This run uses the ASAP7 PDK with modified .lib files. The gates' delay, capacitance and power values were changed, so the results differ from those of the original ASAP7. The other PDK files (.lef, .gds, wire RC) are unchanged.

$ cat config.mk
export PLATFORM = asap7
export DESIGN_NAME = ltc2333_scan_sequencer
export DESIGN_NICKNAME = d
export VERILOG_FILES = /design/src/rtl/ltc2333_scan_sequencer.sv
export SDC_FILE = /design/constraint.sdc
export NUM_CORES = 1
export LEC_CHECK = 0
export ABC_AREA = 1
export BUFFER_PORTS_ARGS = -buffer_cell BUFx2_ASAP7_75t_R
export CORE_MARGIN = 1.2
export CORE_UTILIZATION = 51
export CORNER = TC
export CTS_CLUSTER_SIZE = 12
export DETAILED_ROUTE_END_ITERATION = 8
export PLACE_DENSITY = 0.72
export SLEW_MARGIN = 20
export SYNTH_ARGS = -nofsm -noshare
export SYNTH_HDL_FRONTEND = slang
export SYNTH_SLANG_ARGS = --single-unit
export TC_NLDM_LIB_FILES = /design/modified/asap7sc7p5t_AO_RVT_TT_nldm_211120.lib /design/modified/asap7sc7p5t_INVBUF_RVT_TT_nldm_220122.lib /design/modified/asap7sc7p5t_OA_RVT_TT_nldm_211120.lib /design/modified/asap7sc7p5t_SIMPLE_RVT_TT_nldm_211120.lib /design/modified/asap7sc7p5t_SEQ_RVT_TT_nldm_220123.lib
export TNS_END_PERCENT = 50
$ cat constraint.sdc
# times in ps, capacitances in fF
create_clock -name clk -period 450 [get_ports clk]
set_input_delay 0 -clock clk [delete_from_list [all_inputs] [get_ports clk]]
set_output_delay 0 -clock clk [all_outputs]
set_load 2 [all_outputs]
$ cat src/rtl/ltc2333_scan_sequencer.sv
// rtl/ltc2333_scan_sequencer.sv - periodic LTC2333 scan scheduler emitting SoftSpan control words
module ltc2333_scan_sequencer #(
    parameter int N_CH = 8
) (
    input  logic            clk,
    input  logic            aresetn,
    input  logic            start,
    input  logic            abort,
    input  logic [N_CH-1:0] active_channels,
    input  logic [2:0]      range,
    input  logic            mode,
    input  logic [31:0]     sample_period,
    input  logic [15:0]     n_reads,
    output logic [7:0]      word_data,
    output logic            word_valid,
    output logic            word_last,
    input  logic            word_ready,
    output logic            busy,
    output logic [15:0]     scan_count,
    output logic            overrun
);

    typedef enum logic [1:0] {
        S_IDLE = 2'd0,
        S_SCAN = 2'd1,
        S_WAIT = 2'd2
    } state_t;

    state_t          state;
    state_t          state_next;

    logic            start_pend;
    logic            start_accept;
    logic [N_CH-1:0] cfg_mask;
    logic [2:0]      cfg_range;
    logic            cfg_mode;
    logic [31:0]     cfg_reload;
    logic [15:0]     cfg_n_reads;
    logic [31:0]     timer;

    logic            fire;
    logic            fire_last;
    logic            tick;
    logic [15:0]     count_next;
    logic            run_done;
    logic            begin_run;
    logic            load_first;
    logic            advance;
    logic            retire;
    logic            count_inc;
    logic            drop_tick;
    logic [2:0]      cur_ch;
    logic [2:0]      first_ch;
    logic [2:0]      next_ch;

    function automatic logic [2:0] first_set_from(input logic [N_CH-1:0] mask, input int from);
        logic [2:0] idx;
        idx = '0;
        for (int i = N_CH - 1; i >= 0; i--) begin
            if (mask[i] && i >= from) idx = 3'(i);
        end
        return idx;
    endfunction

    function automatic logic none_above(input logic [N_CH-1:0] mask, input int ch);
        logic found;
        found = 1'b0;
        for (int i = 0; i < N_CH; i++) begin
            if (mask[i] && i > ch) found = 1'b1;
        end
        return !found;
    endfunction

    assign cur_ch   = word_data[5:3];
    assign first_ch = first_set_from(cfg_mask, 0);
    assign next_ch  = first_set_from(cfg_mask, int'(cur_ch) + 1);

    assign fire       = word_valid & word_ready;
    assign fire_last  = fire & word_last;
    assign tick       = busy & (timer == 32'd0);
    assign count_next = scan_count + 16'd1;
    assign run_done   = fire_last & (count_next == cfg_n_reads);
    assign begin_run  = (state == S_IDLE) & start_pend & ~abort;

    // A start is captured one cycle ahead so busy and the first word rise together.
    assign start_accept = (state == S_IDLE) & ~start_pend & start & ~abort
                        & (|active_channels) & (|n_reads);

    always_ff @(posedge clk or negedge aresetn) begin
        if (!aresetn) begin
            state <= S_IDLE;
        end else begin
            state <= state_next;
        end
    end

    always_comb begin
        state_next = state;
        if (abort) begin
            state_next = S_IDLE;
        end else begin
            case (state)
                S_IDLE: if (start_pend) state_next = S_SCAN;
                S_SCAN: begin
                    if (fire_last) begin
                        if (run_done)  state_next = S_IDLE;
                        else if (tick) state_next = S_SCAN;
                        else           state_next = S_WAIT;
                    end
                end
                S_WAIT: if (tick) state_next = S_SCAN;
                default: state_next = S_IDLE;
            endcase
        end
    end

    always_comb begin
        load_first = 1'b0;
        advance    = 1'b0;
        retire     = 1'b0;
        count_inc  = 1'b0;
        drop_tick  = 1'b0;
        if (abort) begin
            retire = 1'b1;
        end else begin
            case (state)
                S_IDLE: load_first = start_pend;
                S_SCAN: begin
                    advance    = fire & ~word_last;
                    count_inc  = fire_last;
                    retire     = fire_last;
                    load_first = fire_last & tick & ~run_done;
                    drop_tick  = tick & ~fire_last;
                end
                S_WAIT: load_first = tick;
                default: ;
            endcase
        end
    end

    always_ff @(posedge clk or negedge aresetn) begin
        if (!aresetn) begin
            start_pend  <= 1'b0;
            cfg_mask    <= '0;
            cfg_range   <= '0;
            cfg_mode    <= 1'b0;
            cfg_reload  <= '0;
            cfg_n_reads <= '0;
            timer       <= '0;
            busy        <= 1'b0;
            overrun     <= 1'b0;
            scan_count  <= '0;
            word_valid  <= 1'b0;
            word_last   <= 1'b0;
            word_data   <= '0;
        end else begin
            start_pend <= start_accept;
            busy       <= (state_next != S_IDLE);
            overrun    <= drop_tick;

            if (start_accept) begin
                cfg_mask    <= active_channels;
                cfg_range   <= range;
                cfg_mode    <= mode;
                cfg_reload  <= (sample_period == 32'd0) ? 32'd0 : sample_period - 32'd1;
                cfg_n_reads <= n_reads;
            end

            if (begin_run) begin
                scan_count <= '0;
            end else if (count_inc) begin
                scan_count <= count_next;
            end

            if (begin_run) begin
                timer <= cfg_reload;
            end else if (busy) begin
                timer <= tick ? cfg_reload : timer - 32'd1;
            end

            if (load_first) begin
                word_valid <= 1'b1;
                word_data  <= {1'b1, cfg_mode, first_ch, cfg_range};
                word_last  <= none_above(cfg_mask, int'(first_ch));
            end else if (advance) begin
                word_data  <= {1'b1, cfg_mode, next_ch, cfg_range};
                word_last  <= none_above(cfg_mask, int'(next_ch));
            end else if (retire) begin
                word_valid <= 1'b0;
                word_last  <= 1'b0;
            end
        end
    end

endmodule

$ cat asap7_excerpts/config.mk
# Some lines of asap7/config.mk
# The design's config.mk overrides what is set with ?=.
export DONT_USE_CELLS          = *x1p*_ASAP7* *xp*_ASAP7*
export DONT_USE_CELLS          += SDF* ICG*
export IO_PLACER_H             ?= M4
export IO_PLACER_V             ?= M5
export PLACE_DENSITY ?= 0.60
export MIN_ROUTING_LAYER       ?= M2
export MIN_CLK_ROUTING_LAYER   ?= M4
export MAX_ROUTING_LAYER       ?= M7
$ cat asap7_excerpts/tech.lef
# Some lines of asap7/lef/asap7_tech_1x_201209.lef
LAYER M2
  TYPE ROUTING ;
  DIRECTION HORIZONTAL ;
  WIDTH 0.018 ;
  PITCH 0.045 0.036 ;
END M2
LAYER M3
  TYPE ROUTING ;
  DIRECTION VERTICAL ;
  PITCH 0.036 ;
  WIDTH 0.018 ;
END M3
LAYER M4
  TYPE ROUTING ;
  DIRECTION HORIZONTAL ;
  PITCH 0.048 ;
  WIDTH 0.024 ;
END M4
LAYER M5
  TYPE ROUTING ;
  DIRECTION VERTICAL ;
  PITCH 0.048 ;
  WIDTH 0.024 ;
END M5
LAYER M6
  TYPE ROUTING ;
  DIRECTION HORIZONTAL ;
  PITCH 0.064 ;
  WIDTH 0.032 ;
END M6
LAYER M7
  TYPE ROUTING ;
  DIRECTION VERTICAL ;
  PITCH 0.064 ;
  WIDTH 0.032 ;
  TYPE ROUTING ;
  DIRECTION VERTICAL ;
END M7
# Some lines of asap7/lef/asap7sc7p5t_28_R_1x_220121a.lef
SITE asap7sc7p5t
  CLASS CORE ;
  SIZE 0.054 BY 0.270 ;
END asap7sc7p5t
$ cat asap7_excerpts/setRC.tcl
# Some lines of asap7/setRC.tcl
# kohm/um and fF/um, for estimates until the routed wires are extracted.
set_layer_rc -layer M2 -resistance 4.62311E-02 -capacitance 1.84542E-01
set_layer_rc -layer M3 -resistance 3.63251E-02 -capacitance 1.53955E-01
set_layer_rc -layer M4 -resistance 2.03083E-02 -capacitance 1.89434E-01
set_layer_rc -layer M5 -resistance 1.93005E-02 -capacitance 1.71593E-01
set_layer_rc -layer M6 -resistance 1.18619E-02 -capacitance 1.76146E-01
set_layer_rc -layer M7 -resistance 1.25311E-02 -capacitance 1.47030E-01
set_wire_rc -signal -resistance 3.23151E-02 -capacitance 1.73323E-01
set_wire_rc -clock -resistance 5.13971E-02 -capacitance 1.44549E-01
$ cat asap7_excerpts/modified/cells.lib
/* modified .lib: these are not the original PDK's values */
/* Excerpt of the modified library that the flow read. It holds, for a selection of cell families,
   the type with the most total area after synthesis (run 1). Some cells of the worst setup path
   after synthesis (run 1) are included. Some of that path's arcs have their delay table, with only
   the index points near the path's slews and loads. Of an arc's conditions, only those that set its
   delay on the path are kept. Further tables are examples, with their first few index points only.
   Units and nominal conditions, the same in each file, are given once. Everything else is left out.
   */
/* /design/modified/asap7sc7p5t_AO_RVT_TT_nldm_211120.lib (modified) */
library (asap7sc7p5t_AO_RVT_TT_nldm_211120) {
  delay_model : table_lookup;
  capacitive_load_unit (1,ff);
  leakage_power_unit : "1pW";
  time_unit : "1ps";
  voltage_unit : "1V";
  nom_voltage : 0.7;
  lu_table_template (delay_template_7x7_x1) {
    variable_1 : input_net_transition;
    variable_2 : total_output_net_capacitance;
  }
  cell (AO21x1_ASAP7_75t_R) {
    area : 0.08748;
    leakage_power () {
      value : 157.733;
    }
    pin (Y) {
      direction : output;
      function : "(A1 * A2) + (B)";
      timing () {
        related_pin : "A1";
        timing_sense : positive_unate;
        timing_type : combinational;
        cell_rise (delay_template_7x7_x1) {
          index_1 ("5, 10, 20");
          index_2 ("0.72, 1.44");
          values ( \
            "23.7282, 28.3854", \
            "25.3048, 29.9598", \
            "28.201, 32.8609" \
          );
        }
      }
    }
    pin (A1) {
      direction : input;
      capacitance : 0.500422;
    }
    pin (A2) {
      direction : input;
      capacitance : 0.513018;
    }
    pin (B) {
      direction : input;
      capacitance : 0.513663;
    }
  }
}
/* /design/modified/asap7sc7p5t_INVBUF_RVT_TT_nldm_220122.lib (modified) */
library (asap7sc7p5t_INVBUF_RVT_TT_nldm_211120) {
  lu_table_template (delay_template_7x7_x1) {
    variable_1 : input_net_transition;
    variable_2 : total_output_net_capacitance;
  }
  power_lut_template (power_template_7x7_x1) {
    variable_1 : input_transition_time;
    variable_2 : total_output_net_capacitance;
  }
  cell (BUFx2_ASAP7_75t_R) {
    area : 0.0729;
    leakage_power () {
      value : 360.165;
    }
    pin (Y) {
      direction : output;
      function : "A";
      timing () {
        related_pin : "A";
        timing_sense : positive_unate;
        timing_type : combinational;
        cell_rise (delay_template_7x7_x1) {
          index_1 ("5, 10");
          index_2 ("1.44, 2.88, 5.76");
          values ( \
            "13.5399, 16.1908, 20.9678", \
            "14.9612, 17.5564, 22.4209" \
          );
        }
      }
    }
    pin (A) {
      direction : input;
      capacitance : 0.45948;
    }
  }
  cell (INVx1_ASAP7_75t_R) {
    area : 0.04374;
    leakage_power () {
      value : 125.851;
    }
    pin (Y) {
      direction : output;
      function : "!A";
      timing () {
        related_pin : "A";
        timing_sense : negative_unate;
        timing_type : combinational;
        cell_rise (delay_template_7x7_x1) {
          index_1 ("5, 10, 20");
          index_2 ("0.72, 1.44");
          values ( \
            "6.28551, 8.95554", \
            "7.91642, 10.5705", \
            "10.5498, 13.8944" \
          );
        }
      }
      internal_power () {
        related_pin : "A";
        rise_power (power_template_7x7_x1) {
          index_1 ("5, 10");
          index_2 ("0.72, 1.44, 2.88");
          values ( \
            "0.131302, 0.134738, 0.137058", \
            "0.125536, 0.128777, 0.12977" \
          );
        }
      }
    }
    pin (A) {
      direction : input;
      capacitance : 0.489743;
    }
  }
}
/* /design/modified/asap7sc7p5t_OA_RVT_TT_nldm_211120.lib (modified) */
library (asap7sc7p5t_OA_RVT_TT_nldm_211120) {
  lu_table_template (delay_template_7x7_x1) {
    variable_1 : input_net_transition;
    variable_2 : total_output_net_capacitance;
  }
  power_lut_template (power_template_7x7_x1) {
    variable_1 : input_transition_time;
    variable_2 : total_output_net_capacitance;
  }
  cell (OAI21x1_ASAP7_75t_R) {
    area : 0.11664;
    leakage_power () {
      value : 315.191;
    }
    pin (Y) {
      direction : output;
      function : "(!A1 * !A2) + (!B)";
      internal_power () {
        related_pin : "B";
        when : "(!A1 * A2)";
        rise_power (power_template_7x7_x1) {
          index_1 ("5, 10");
          index_2 ("0.72, 1.44, 2.88");
          values ( \
            "0.380818, 0.384908, 0.39148", \
            "0.369725, 0.377133, 0.379826" \
          );
        }
      }
    }
    pin (A1) {
      direction : input;
      capacitance : 0.867672;
    }
    pin (A2) {
      direction : input;
      capacitance : 0.742948;
    }
    pin (B) {
      direction : input;
      capacitance : 0.975538;
    }
  }
  cell (OAI22x1_ASAP7_75t_R) {
    area : 0.1458;
    pin (Y) {
      direction : output;
      function : "(!A1 * !A2) + (!B1 * !B2)";
      timing () {
        related_pin : "A1";
        timing_sense : negative_unate;
        timing_type : combinational;
        when : "(!A2 * B1 * !B2)";
        cell_rise (delay_template_7x7_x1) {
          index_1 ("5, 10, 20");
          index_2 ("0.72, 1.44, 2.88");
          values ( \
            "9.70465, 12.4828, 17.9073", \
            "10.8754, 13.6619, 19.1306", \
            "13.0214, 16.0624, 21.5617" \
          );
        }
      }
    }
    pin (A1) {
      direction : input;
      capacitance : 0.834811;
    }
    pin (A2) {
      direction : input;
      capacitance : 0.942396;
    }
    pin (B1) {
      direction : input;
      capacitance : 0.763423;
    }
    pin (B2) {
      direction : input;
      capacitance : 0.874996;
    }
  }
}
/* /design/modified/asap7sc7p5t_SIMPLE_RVT_TT_nldm_211120.lib (modified) */
library (asap7sc7p5t_SIMPLE_RVT_TT_nldm_211120) {
  lu_table_template (delay_template_7x7_x1) {
    variable_1 : input_net_transition;
    variable_2 : total_output_net_capacitance;
  }
  cell (AND3x1_ASAP7_75t_R) {
    area : 0.08748;
    leakage_power () {
      value : 173.307;
    }
    pin (Y) {
      direction : output;
      function : "(A * B * C)";
      timing () {
        related_pin : "A";
        timing_sense : positive_unate;
        timing_type : combinational;
        cell_rise (delay_template_7x7_x1) {
          index_1 ("5, 10, 20, 40");
          index_2 ("0.72, 1.44, 2.88, 5.76");
          values ( \
            "19.9319, 23.3739, 29.2603, 39.9666", \
            "21.1111, 24.5961, 30.4149, 41.1902", \
            "23.7192, 27.1041, 32.9802, 43.7334", \
            "28.1536, 31.6401, 37.5906, 48.363" \
          );
        }
      }
    }
    pin (A) {
      direction : input;
      capacitance : 0.524882;
    }
    pin (B) {
      direction : input;
      capacitance : 0.492183;
    }
    pin (C) {
      direction : input;
      capacitance : 0.491538;
    }
  }
  cell (MAJx2_ASAP7_75t_R) {
    area : 0.13122;
    leakage_power () {
      value : 332.323;
    }
    pin (Y) {
      direction : output;
      function : "(A * B) + (A * C) + (B * C)";
      timing () {
        related_pin : "A";
        timing_sense : positive_unate;
        timing_type : combinational;
        cell_rise (delay_template_7x7_x1) {
          index_1 ("5, 10");
          index_2 ("1.44, 2.88");
          values ( \
            "23.7691, 27.9868", \
            "25.3871, 29.5964" \
          );
        }
      }
    }
    pin (A) {
      direction : input;
      capacitance : 0.448213;
    }
    pin (B) {
      direction : input;
      capacitance : 0.845782;
    }
    pin (C) {
      direction : input;
      capacitance : 0.719257;
    }
  }
  cell (NAND2x1_ASAP7_75t_R) {
    area : 0.08748;
    leakage_power () {
      value : 144.152;
    }
    pin (Y) {
      direction : output;
      function : "(!A) + (!B)";
      timing () {
        related_pin : "B";
        timing_sense : negative_unate;
        timing_type : combinational;
        cell_fall (delay_template_7x7_x1) {
          index_1 ("10, 20, 40");
          index_2 ("1.44, 2.88, 5.76");
          values ( \
            "11.4047, 16.0001, 25.1963", \
            "14.5508, 19.6977, 28.844", \
            "18.7581, 25.7155, 36.3577" \
          );
        }
      }
    }
    pin (A) {
      direction : input;
      capacitance : 0.881263;
    }
    pin (B) {
      direction : input;
      capacitance : 0.881395;
    }
  }
  cell (NOR2x1_ASAP7_75t_R) {
    area : 0.08748;
    leakage_power () {
      value : 161.664;
    }
    pin (Y) {
      direction : output;
      function : "(!A * !B)";
      timing () {
        related_pin : "B";
        timing_sense : negative_unate;
        timing_type : combinational;
        cell_fall (delay_template_7x7_x1) {
          index_1 ("10, 20");
          index_2 ("0.72, 1.44");
          values ( \
            "9.06089, 11.5417", \
            "11.6821, 14.8341" \
          );
        }
      }
    }
    pin (A) {
      direction : input;
      capacitance : 0.911238;
    }
    pin (B) {
      direction : input;
      capacitance : 0.925634;
    }
  }
  cell (OR2x2_ASAP7_75t_R) {
    area : 0.08748;
    leakage_power () {
      value : 244.803;
    }
    pin (Y) {
      direction : output;
      function : "(A) + (B)";
      timing () {
        related_pin : "A";
        timing_sense : positive_unate;
        timing_type : combinational;
        cell_rise (delay_template_7x7_x1) {
          index_1 ("5, 10");
          index_2 ("1.44, 2.88");
          values ( \
            "27.2875, 32.2632", \
            "29.8894, 34.8886" \
          );
        }
      }
    }
    pin (A) {
      direction : input;
      capacitance : 0.445911;
    }
    pin (B) {
      direction : input;
      capacitance : 0.458272;
    }
  }
  cell (TIEHIx1_ASAP7_75t_R) {
    area : 0.04374;
    leakage_power () {
      value : 1.25387;
    }
    pin (H) {
      direction : output;
      function : "1";
    }
  }
  cell (XOR2x2_ASAP7_75t_R) {
    area : 0.16038;
    leakage_power () {
      value : 447.482;
    }
    pin (Y) {
      direction : output;
      function : "(A * !B) + (!A * B)";
      timing () {
        related_pin : "A";
        timing_sense : negative_unate;
        timing_type : combinational;
        when : "B";
        cell_rise (delay_template_7x7_x1) {
          index_1 ("20, 40");
          index_2 ("1.44, 2.88, 5.76");
          values ( \
            "48.1703, 53.0639, 61.5273", \
            "54.9062, 59.8486, 68.3183" \
          );
        }
      }
    }
    pin (A) {
      direction : input;
      capacitance : 0.727461;
    }
    pin (B) {
      direction : input;
      capacitance : 0.767904;
    }
  }
}
/* /design/modified/asap7sc7p5t_SEQ_RVT_TT_nldm_220123.lib (modified) */
library (asap7sc7p5t_SEQ_RVT_TT_nldm_220123) {
  lu_table_template (delay_template_7x7) {
    variable_1 : input_net_transition;
    variable_2 : total_output_net_capacitance;
  }
  power_lut_template (passive_power_template_7x1) {
    variable_1 : input_transition_time;
  }
  cell (DFFASRHQNx1_ASAP7_75t_R) {
    area : 0.37908;
    leakage_power () {
      value : 617.508;
    }
    pin (QN) {
      direction : output;
      function : "IQN";
      timing () {
        related_pin : "CLK";
        timing_sense : non_unate;
        timing_type : rising_edge;
        cell_rise (delay_template_7x7) {
          index_1 ("5, 10");
          index_2 ("1.44, 2.88, 5.76, 11.52");
          values ( \
            "54.7784, 63.0516, 76.7354, 100.285", \
            "56.4497, 64.7285, 78.4132, 101.963" \
          );
        }
      }
    }
    pin (CLK) {
      direction : input;
      capacitance : 0.356432;
      internal_power () {
        when : "(!D * !RESETN * !SETN * !QN)";
        rise_power (passive_power_template_7x1) {
          index_1 ("5, 10, 20");
          values ( \
            "0.307066, 0.303724, 0.298112" \
          );
        }
      }
    }
    pin (D) {
      direction : input;
      capacitance : 0.432493;
    }
    pin (RESETN) {
      direction : input;
      capacitance : 0.569638;
    }
    pin (SETN) {
      direction : input;
      capacitance : 0.831176;
    }
    ff (IQN,IQNN) {
      clear : "!SETN";
      clocked_on : "CLK";
      next_state : "!D";
      preset : "!RESETN";
    }
  }
}
(results with the modified .lib)
* Cells and area after synthesis (run 1), for the excerpt's cell types
** Instances and area
- DFFASRHQNx1 :: count 123, total area 46.627 µm²
- OAI21x1 :: count 117, total area 13.647 µm²
- INVx1 :: count 174, total area 7.611 µm²
- AO21x1 :: count 83, total area 7.261 µm²
- AND3x1 :: count 68, total area 5.949 µm²
- NOR2x1 :: count 66, total area 5.774 µm²
- NAND2x1 :: count 60, total area 5.249 µm²
- XOR2x2 :: count 27, total area 4.330 µm²
- OAI22x1 :: count 24, total area 3.499 µm²
- BUFx2 :: count 41, total area 2.989 µm²
- OR2x2 :: count 32, total area 2.799 µm²
- MAJx2 :: count 1, total area 0.131 µm²
- TIEHIx1 :: count 1, total area 0.044 µm²
- other types (21) :: count 162, total area 17.554 µm²
- all cells :: count 979, total area 123.463 µm²

* Worst setup path after synthesis (run 1), arc by arc
No wires, ideal clock.
** Start of the path
- Path kind :: register to register
- Launch clock arrival :: 0.0 ps
** Arcs
- DFFASRHQNx1 :: arc CLK->QN, edges rise->rise, input transition 0.0 ps, fanout 5, load capacitance 3.55 fF, cell delay 64.6 ps
- AND4x1 :: arc B->Y, edges rise->rise, input transition 43.6 ps, fanout 6, load capacitance 3.17 fF, cell delay 44.2 ps
- AND3x1 :: arc A->Y, edges rise->rise, input transition 32.6 ps, fanout 2, load capacitance 1.13 fF, cell delay 28.5 ps
- AND2x2 :: arc B->Y, edges rise->rise, input transition 15.2 ps, fanout 3, load capacitance 1.77 fF, cell delay 21.3 ps
- AND3x1 :: arc A->Y, edges rise->rise, input transition 12.7 ps, fanout 6, load capacitance 3.38 fF, cell delay 33.0 ps
- AND3x1 :: arc A->Y, edges rise->rise, input transition 32.4 ps, fanout 5, load capacitance 2.88 fF, cell delay 35.8 ps
- NAND2x1 :: arc B->Y, edges rise->fall, input transition 28.4 ps, fanout 4, load capacitance 2.69 fF, cell delay 21.4 ps
- XOR2x2 :: arc A->Y, edges fall->rise, input transition 27.5 ps, fanout 1, load capacitance 0.93 fF, cell delay 48.9 ps
- NOR2x1 :: arc B->Y, edges rise->fall, input transition 14.3 ps, fanout 1, load capacitance 0.83 fF, cell delay 10.6 ps
- OAI22x1 :: arc A1->Y, edges fall->rise, input transition 14.0 ps, fanout 1, load capacitance 0.43 fF, cell delay 10.6 ps
** At the end point
- Data arrival time :: 318.9 ps
- Required time :: 422.8 ps
- Slack :: 103.8 ps

(results with the modified .lib)
==> results of run 1 <==
==> metal layers <==
metal  wire length (um)  vias up
M2                  960     5113
M4                  224       65
M7                    0        -
M1                    -     3753
M3                 1280      476
M5                   56        2
M6                    0        0
==> critical path, cell delays in order (launching register included) <==
cell and delay [ps]:
DFFASRHQNx1 72, NOR2x2 28, AND3x1 52, NAND2x2 31, INVx4 14, NAND2x2 13
AND2x4 19, OAI21x1 11, NOR2x1 13, NAND3x1 23, OAI21x1 16, OAI21x1 36
INVx1 21, OAI21x1 15, NOR2x1 15, INVx2 7
==> kinds of logic (layout without fill, tap and decap cells) <==
group / Yosys count / in the layout / synth area share, %
AOI/OAI and AO/OA: 253 / 253 / 22.4
buffers and inverters: 231 / 476 / 9.72
other: 1 / 123 / 0.0354
DFF: 123 / 123 / 37.8
adders and majority gates: 1 / 1 / 0.106
and+or+nand+nor: 338 / 338 / 25.8
xor gates and xnor gates: 32 / 32 / 4.17
==> state kept, by name, summed over array words and instances, names as in the netlist <==
signal       flops
busy             1
cfg_mask         8
cfg_mode         1
cfg_n_reads     16
cfg_range        3
cfg_reload      32
overrun          1
scan_count      16
start_pend       1
state            2
timer           32
word_data        8
word_last        1
word_valid       1
==> worst max path at each step <==
| stage | endpoint | slack, ps | depth (start not counted) |
|---|---|---|---|
| after CTS | word_data[5] | 41 | 15 |
| after global placement | word_data[0] | 54 | 14 |
| after global routing | word_data[5] | 19 | 15 |
| after floorplan | timer[21] | 104 | 9 |
| final | word_data[5] | 38 | 15 |
| after detailed placement | word_data[0] | 46 | 14 |
==> what timing repair did <==
item	CTS	global route
resized for setup	0	0
hold buffers	160	1
endpoints found under the hold margin	131	1
setup endpoints to repair	0	0
==> cells in the mapped netlist <==
master       instances
AND2x2              59
AND2x4               1
AND3x1              68
AND4x1              13
AND4x2               2
AND5x1               6
AO21x1              83
AO32x1              14
BUFx2               41
BUFx3                6
BUFx6f               3
DFFASRHQNx1        123
INVx1              174
INVx2                6
INVx4                1
MAJx2                1
NAND2x1             60
NAND2x2              4
NAND3x1              7
NAND3x2              2
NOR2x1              66
NOR2x2               3
NOR3x1               6
OA211x2              3
OA21x2              12
OAI21x1            117
OAI22x1             24
OR2x2               32
OR3x1                3
OR4x1                6
TIEHIx1              1
XNOR2x2              4
XOR2x1               1
XOR2x2              27
==> report_power, final <==
part,switching (mW),internal (mW),total (mW),leakage [nW]
sequential,0.0864,0.435,0.521,43.0
combinational,0.219,0.290,0.509,173
clock,0.116,0.314,0.430,21.0
total,0.422,1.04,1.46,237
==> cell type report <==
class,count,area share [%]
Multi-Input combinational cell,624,42.3
Clock buffer,25,3.25
Clock inverter,7,0.362
Tap cell,114,2.17
Timing Repair Buffer,263,12.7
Sequential cell,123,30.4
Inverter,181,5.25
Tie cell,123,3.51
==> cell usage in the layout, fill, tap and decap left out, types with 6 or more instances in the layout <==
| cell | netlist | final |
|---|---|---|
| OAI22x1 | 24 | 24 |
| NAND3x1 | 7 | 7 |
| NOR2x1 | 66 | 66 |
| BUFx10 | 0 | 16 |
| INVx1 | 174 | 174 |
| XOR2x2 | 27 | 27 |
| BUFx2 | 41 | 256 |
| OA21x2 | 12 | 12 |
| DFFASRHQNx1 | 123 | 123 |
| AND5x1 | 6 | 6 |
| OAI21x1 | 117 | 117 |
| AO21x1 | 83 | 83 |
| AND3x1 | 68 | 68 |
| TIEHIx1 | 1 | 123 |
| NOR3x1 | 6 | 6 |
| AO32x1 | 14 | 14 |
| OR4x1 | 6 | 6 |
| BUFx3 | 6 | 7 |
| NAND2x1 | 60 | 60 |
| AND4x1 | 13 | 13 |
| AND2x2 | 59 | 59 |
| OR2x2 | 32 | 32 |
| INVx2 | 6 | 6 |
==> metrics by stage <==
step	utilization (%)	area, um^2	hold WS [ps]	power, mW
final	64.2	153	0.203	1.46
after global routing	64.2	153	0.0188	1.51
after CTS	64.2	153	0.143	1.46
after detailed placement	57.0	136	12.0	0.997
after global placement	57.0	136	11.7	0.993
after floorplan	-	129	-20.5	0.929
==> qor.yml, run 1 <==
yosys:
  postSynthAreaPerCell_um2: 0.126
  synth_top_area_cell: "DFFASRHQNx1"
  postSynthRegisterBits: 123
  synthCells: 979
  synth_top_cell_area_share_pct: 37.8
  ys_seq_area_share_pct: 37.8
  netlist_top_cells_area: "DFFASRHQNx1 38%, OAI21x1 11%, INVx1 6.2%, AO21x1 5.9%, AND3x1 4.8%"
  syn-cell-area_um2: 123
  yosysWarnings: 1
  ys_types: 34
timing:
  max_freq_mhz: 2430
  fin_ws_ps: 37.9
  tns_ps: 0
  grt_setup_unrepaired: "no"
  hold_viol_final: 0
  finalSetupViolations: 0
  final_max_slew_viol_count: 0
  worst_pin_slew_ps: 203
  clock_skew_ps: 8.26
  period_minus_slack_ps: 412
  slew_headroom_pct: 36.4
  finalCritPeriodShare_pct: 91.6
global_routing:
  use_m3_pct: 20.5
  busiest_layer: "M2"
  use_m2_pct: 23.1
  grtUsagem4_pct: 2.26
  grt_overflow: 0
  first_global_vias: 8899
  grt_pass1_wl_mm: 4.23
  grt_max_degree: 71
  track_usage_pct: 9.87
critical_path:
  rrSetupSlack_ps: 38
  cp_max_fo: 8
  rr_endpoint: "word_data[5]"
  critPathLaunch: "scan_count[1]"
  endpoint_kind: "flop"
  reg2regPathDepth: 15
  r2r-start: "scan_count[1]"
  startpoint_type: "flop"
  critPathRequiredTime_ps: 491
  crit_type: "flop to flop"
  cp_data_arrival_time_ps: 454
placed_design:
  portBuffers: 92
  hpwlAfterDp_mm: 1.75
  dp_slack_ps: 45.8
  placed_cells: 1267
  place_congestion: 0.563
finish:
  fillers: 1223
  antenna_cells: 0
  nNetsFinal: 1398
  seq_area_um2: 46.6
  syn_to_final_growth_pct: 24.1
  drive_gt1_share_pct: 33.6
  multi_input_area_um2: 64.8
  final_cells: 1460
routing:
  drcViolationCount: 0
  via_per_inst: 6.44
  wl_per_cell_um: 1.73
  first_iter_violations: 181
  num_vias: 9409
  ant_nets: 0
  firstDrtPassIters: 4
  drt_wl_total_mm: 2.52
clock_tree:
  cts_setup_buffers: 0
  cts_tree: "built"
  clkSinkCount: 123
  clockRootBuffer: "BUFx4"
  cts_buffers: 17
  cts_max_level: 4
  clock_path_buffers: 2
  clock_latency_ps: 65
  clk_pin_slew_ps: 11
die:
  dieArea_um2: 323
  die_x_um: 18.0
  initial_core_util_pct: 51.8
  floorplan.rows: 57
  die_y_um: 18.0
  io_pins: 93
  core_um2: 239
job:
  maxCapViolCount: 0
min_path:
  hp-class: "input pin to async pin"
power:
  power.leakage_nw: 237
  powerDensity_nw_per_um2: 9530
  peakVddDrop_uv: 3280
status:
  status: "complete, no violations"
(Power assumes the default switching activity.)
==> inputs of run 2 (changes only) <==
--- a/config.mk
+++ b/config.mk
@@ -7,11 +7,13 @@
 export LEC_CHECK = 0
 export ABC_AREA = 1
 export BUFFER_PORTS_ARGS = -buffer_cell BUFx2_ASAP7_75t_R
-export CORE_MARGIN = 1.2
+export CORE_ASPECT_RATIO = 0.7
+export CORE_MARGIN = 0.75
 export CORE_UTILIZATION = 51
 export CORNER = TC
 export CTS_CLUSTER_SIZE = 12
 export DETAILED_ROUTE_END_ITERATION = 8
+export GPL_ROUTABILITY_DRIVEN = 0
 export PLACE_DENSITY = 0.72
 export SLEW_MARGIN = 20
 export SYNTH_ARGS = -nofsm -noshare
(results with the modified .lib)
==> qor.yml, run 2 (synthesis gave the netlist of run 1 again) <==
status:
  status: "complete, no violations"
die:
  die_y_um: 14.5  # -19%
  dieArea_um2: 292  # -9.5%
  initial_core_util_pct: 52.4  # +0.61 points
  die_x_um: 20.1  # +12%
  floorplan.rows: 47  # -18%
  core_um2: 236  # -1.2%
  io_pins: 93  # unchanged
power:
  p_comb_share_pct: 35.8  # +0.9 points
  swShare_pct: 29.9  # +1.0 points
  peakVddDrop_uv: 3410  # +4.2%
  seq_power_share_pct: 36.5  # +0.8 points
  power_mw: 1.43  # -2.1%
  powerDensity_nw_per_um2: 9380  # -1.6%
  pwr-share-clk_pct: 27.7  # -1.7 points
  internal_power_mw: 1.00  # -3.6%
  power.leakage_nw: 235  # -1.0%
  power.switching_uw: 428  # +1.4%
global_routing:
  grt_overflow: 0  # unchanged
  grt_pass1_wl_mm: 4.31  # +2.0%
  grt_max_degree: 62  # -13%
  use_m3_pct: 19.9  # -0.63 points
  busiest_layer: "M2"
  use_m2_pct: 30.6  # +7.5 points
  grtUsagem4_pct: 3.62  # +1.4 points
  track_usage_pct: 11.5  # +1.6 points
  first_global_vias: 8718  # -2.0%
clock_tree:
  cts_buffers: 17  # unchanged
  cts_setup_buffers: 0  # unchanged
  clock_latency_ps: 63  # -2 ps
  cts_tree: "built"
  clock_path_buffers: 2  # unchanged
  cts_max_level: 4  # unchanged
  cts_resized: 0  # unchanged
  ctsHoldBuffers: 160  # unchanged
  clkSinkCount: 123  # unchanged
  clk_pin_slew_ps: 11  # about the same
  clockRootBuffer: "BUFx4"
critical_path:
  r2r-start: "scan_count[1]"
  crit_type: "flop to flop"
  endpoint_kind: "flop"
  cp_data_arrival_time_ps: 462  # +9 ps
  rr_endpoint: "word_data[5]"
  critPathRequiredTime_ps: 493  # +2 ps
  startpoint_type: "flop"
  rrSetupSlack_ps: 31  # -7 ps
  reg2regPathDepth: 15  # unchanged
  cp_max_fo: 8  # unchanged
finish:
  antenna_cells: 0  # unchanged
  largestRegisters: "cfg_reload: 32 flops, timer: 32 flops"
  syn_to_final_growth_pct: 23.4
  drive_gt1_share_pct: 33.6  # +0.049 points
  final_cell_mix: "254 x BUFx2, 174 x INVx1, 123 x DFFASRHQNx1, 123 x TIEHIx1, 117 x OAI21x1"
  nNetsFinal: 1399  # +0.072%
  mostFrequentLayoutCell: "BUFx2"
  final_cells: 1441  # -1.3%
timing:
  final_max_slew_viol_count: 0  # unchanged
  grt_setup_unrepaired: "no"
  clock_skew_ps: 5.21  # -3.05 ps
  finalSetupViolations: 0  # unchanged
  slew_headroom_pct: 35.4  # -1.1 points
  max_freq_mhz: 2390  # -1.7%
  tns_ps: 0  # unchanged
  hold_viol_final: 0  # unchanged
  period_minus_slack_ps: 419  # +6.97 ps
  worst_pin_slew_ps: 207  # +3.41 ps
  finalCritPeriodShare_pct: 93.1  # +1.5 points
min_path:
  hp-class: "input pin to flop"
  holdCritStartpoint: "active_channels[2]"
  holdPathEnd: "cfg_mask[2]"
  whs_path_depth: 5
routing:
  ant_nets: 0  # unchanged
  drt_wl_total_mm: 2.68  # +6.2%
  wl_m2_mm: 1.11  # +16%
  wl_per_cell_um: 1.86  # +7.6%
  via_per_inst: 6.79  # +5.4%
  drcViolationCount: 0  # unchanged
  wl_m4_um: 335  # +50%
  num_vias: 9786  # +4.0%
  first_iter_violations: 213  # +18%
  firstDrtPassIters: 4  # unchanged
  dr_wl_m3_mm: 1.17  # -9.1%
placed_design:
  hpwlAfterDp_mm: 1.89  # +8.3%
  portBuffers: 92  # unchanged
  placed_cells: 1249  # -1.4%
job:
  maxCapViolCount: 0  # unchanged
==> run 2: cell types whose count changed in the layout (fill, tap and decap cells not counted), moves of 2 or more <==
cell | previous run | this run
BUFx2 | 256 | 254
BUFx10 | 16 | 18
BUFx6f | 3 | 0
BUFx24 | 2 | 0
BUFx3 | 7 | 12
INVx4 | 2 | 4
==> run 2: per-stage QoR <==
step	cell area, um^2	hold WS (ps)	util (%)	worst slack (ps)
after floorplan	129	-20.5	-	104
after global placement	135	12.5	57.4	44.6
after detailed placement	135	12.1	57.4	37.7
after CTS	152	0.319	64.6	33.9
after global routing	152	0.927	64.6	14.2
final	152	3.58	64.6	30.9
==> run 2: metal layers <==
metal / vias up / part of all wire, %
M2: 5267 / 42
M3: 673 / 43
M5: 0 / 2.4
M1: 3756 / -
M6: 0 / 0
M4: 90 / 13
M7: - / 0
==> run 2: power groups by stage <==
stage          sequential [mW]  combinational (mW)  clock (mW)
4_1_cts                  0.521               0.509       0.398
3_5_place_dp             0.524               0.475           0
2_1_floorplan            0.501               0.428           0
3_3_place_gp             0.525               0.469           0
6_report                 0.522               0.511       0.396
5_1_grt                  0.528               0.536       0.410
==> run 2: how the worst max path moves through the flow <==
stage / endpoint / depth (start not counted) / slack, ps / startpoint
floorplan: timer[21] / 9 / 104 / timer[1]
global placement: word_data[5] / 15 / 45 / scan_count[1]
detailed placement: word_data[5] / 15 / 38 / scan_count[1]
CTS: word_data[5] / 15 / 34 / scan_count[1]
global route: word_data[4] / 16 / 14 / scan_count[1]
finish: word_data[5] / 15 / 31 / scan_count[1]
==> run 2: worst max-delay path: stages (launching register included) <==
cell,delay [ps]
DFFASRHQNx1,71
NOR2x2,29
AND3x1,52
NAND2x2,32
INVx4,14
NAND2x2,12
AND2x4,18
OAI21x1,11
NOR2x1,14
NAND3x1,23
OAI21x1,17
OAI21x1,44
INVx1,23
OAI21x1,15
NOR2x1,14
INVx2,7
==> run 2: cell type report <==
| class | instances | area (um^2) |
|---|---|---|
| tie | 123 | 5.38 |
| multi-input combinational | 624 | 64.8 |
| fill | 1284 | 83.4 |
| clock buffer | 24 | 4.45 |
| clock inverter | 8 | 0.875 |
| inverter | 181 | 8.05 |
| timing repair buffer | 264 | 19.4 |
| tap | 94 | 2.74 |
| sequential | 123 | 46.6 |
==> inputs of run 3 (changes only) <==
--- a/config.mk
+++ b/config.mk
@@ -15,6 +15,7 @@
 export DETAILED_ROUTE_END_ITERATION = 8
 export GPL_ROUTABILITY_DRIVEN = 0
 export PLACE_DENSITY = 0.72
+export SKIP_CTS_REPAIR_TIMING = 1
 export SLEW_MARGIN = 20
 export SYNTH_ARGS = -nofsm -noshare
 export SYNTH_HDL_FRONTEND = slang
==> constraint.sdc (replaced) <==
# times in ps, capacitances in fF
create_clock -name clk -period 450 [get_ports clk]
set_input_delay 45 -clock clk [delete_from_list [all_inputs] [get_ports clk]]
set_output_delay 45 -clock clk [all_outputs]
set_load 2 [all_outputs]
(results with the modified .lib)
==> qor.yml, run 3 (synthesis gave the netlist of run 1 again) <==
timing:
  tns_ps: 0  # unchanged
  grt_setup_unrepaired: "no"
  worst_pin_slew_ps: 220  # +13.4 ps
  max_freq_mhz: 2370  # -0.70%
  finalSetupViolations: 0  # unchanged
  hold_viol_final: 0  # unchanged
  slew_headroom_pct: 31.2  # -4.2 points
  finalCritPeriodShare_pct: 93.8  # +0.66 points
  period_minus_slack_ps: 422  # +2.98 ps
  final_max_slew_viol_count: 0  # unchanged
  clock_skew_ps: 3.98  # -1.22 ps
status:
  status: "complete, no violations"
routing:
  first_iter_violations: 246  # +15%
  drcViolationCount: 0  # unchanged
  wl_m4_um: 274  # -18%
  drt_wl_total_mm: 2.51  # -6.4%
  firstDrtPassIters: 4  # unchanged
  dr_wl_m3_mm: 1.05  # -9.5%
  wl_per_cell_um: 1.96  # +5.2%
  num_vias: 9053  # -7.5%
  via_per_inst: 7.06  # +4.0%
  wl_m2_mm: 1.12  # +0.18%
  ant_nets: 0  # unchanged
critical_path:
  critPathRequiredTime_ps: 493  # about the same
  cp_data_arrival_time_ps: 465  # +3 ps
  rrSetupSlack_ps: 28  # -3 ps
  cp_cell_sequence: "NOR2x2 -> AND3x1 -> NAND2x2 -> INVx4 -> NAND2x2 -> AND2x4 -> OAI21x1 -> NOR2x1 -> NAND3x1 -> OAI21x1 -> OAI21x1 -> INVx1 -> OAI21x1 -> NOR2x1 -> INVx2"
  r2r-start: "scan_count[1]"
  reg2regPathDepth: 15  # unchanged
  crit_type: "flop to flop"
  startpoint_type: "flop"
  critPathLaunch: "scan_count[1]"
  rr_endpoint: "word_data[5]"
  endpoint_kind: "flop"
  crit_path_end: "word_data[5]"
  cp_common_cell: "OAI21x1"
  critPathSlowestCell: "DFFASRHQNx1"
  cp_max_fo: 8  # unchanged
  cpPeakStageDelay_ps: 72  # about the same
die:
  dieArea_um2: 292  # unchanged
  die_x_um: 20.1  # unchanged
  core_um2: 236  # unchanged
  die_y_um: 14.5  # unchanged
  io_pins: 93  # unchanged
  floorplan.rows: 47  # unchanged
  initial_core_util_pct: 52.4  # unchanged
finish:
  mostFrequentLayoutCell: "INVx1"
  largestRegisters: "cfg_reload: 32 flops, timer: 32 flops"
  final_util_pct: 60.3  # -4.3 points
  nNetsFinal: 1240  # -11%
  final_cells: 1282  # -11%
  syn_to_final_growth_pct: 15.2
  drive_gt1_share_pct: 24.7  # -8.9 points
  antenna_cells: 0  # unchanged
  final_cell_mix: "174 x INVx1, 123 x DFFASRHQNx1, 123 x TIEHIx1"
clock_tree:
  clockRootBuffer: "BUFx4"
  cts_max_level: 4  # unchanged
  clkSinkCount: 123  # unchanged
  clk_pin_slew_ps: 12  # about the same
  cts_buffers: 17  # unchanged
  cts_tree: "built"
  clock_path_buffers: 2  # unchanged
  clock_latency_ps: 62  # about the same
min_path:
  hp-class: "input pin to flop"
power:
  power.leakage_nw: 213  # -9.1%
  powerDensity_nw_per_um2: 10700  # +14%
  power_mw: 1.52  # +6.4%
  peakVddDrop_uv: 3770  # +10%
placed_design:
  placed_cells: 1249  # unchanged
  portBuffers: 92  # unchanged
  hpwlAfterDp_mm: 1.92  # +1.3%
job:
  maxCapViolCount: 0  # unchanged
global_routing:
  grt_pass1_wl_mm: 4.05  # -6.1%
  track_usage_pct: 10.8  # -0.75 points
  grt_max_degree: 66  # +6.5%
  grt_overflow: 0  # unchanged
  first_global_vias: 8171  # -6.3%
## run 3: changes by cell type in the layout (fill, tap and decap cells not counted), sizes merged
cell,before,now
INV,188,187
BUF,288,131
CKINVDC,1,0
## run 3: per-layer routing
layer  part of all wire [%]  GRT usage, %
M7                        0             0
M6                        0             0
M5                      2.5          2.50
M4                       11          2.80
M3                       42          17.9
M2                       44          30.0
## run 3: report_power, final
| group | switching [mW] | internal, mW |
|---|---|---|
| Combinational | 0.214 | 0.262 |
| Clock | 0.125 | 0.397 |
| Sequential | 0.0880 | 0.434 |
## run 3: critical path, delay by kind of cell (launching register included)
family                 cells  cell delay, ps
buffers and inverters      3              43
AOI/OAI and AO/OA          4              86
DFF                        1              72
and+or+nand+nor            8             196
## run 3: layout make-up
class                   instances  area (um^2)
well taps                      94         2.74
fillers                      1273         93.5
clock buffers                  26         6.14
clock inverters                 6        0.510
multi-input cells             624         64.8
flip-flops and latches        123         46.6
repair buffers                105         7.95
tie cells                     123         5.38
inverters                     181         8.05
## run 3: per-stage QoR
stage / setup WS, ps / hold WS [ps] / instance area [um^2]
4_1_cts: 31.6 / -7.79 / 142
5_1_grt: 9.26 / 0.0720 / 142
3_5_place_dp: 36.2 / 53.5 / 135
6_report: 27.9 / 3.16 / 142
3_3_place_gp: 44.0 / 53.2 / 135
2_1_floorplan: 104 / 24.5 / 129
## run 3: worst min-delay path by stage
stage,from,to,depth (start not counted)
global route,n_reads[15],cfg_n_reads[15],2
global placement,word_data[6],word_data[6],1
CTS,sample_period[0],cfg_reload[0],2
finish,n_reads[15],cfg_n_reads[15],2
floorplan,aresetn,busy,0
detailed placement,word_data[2],word_data[2],1
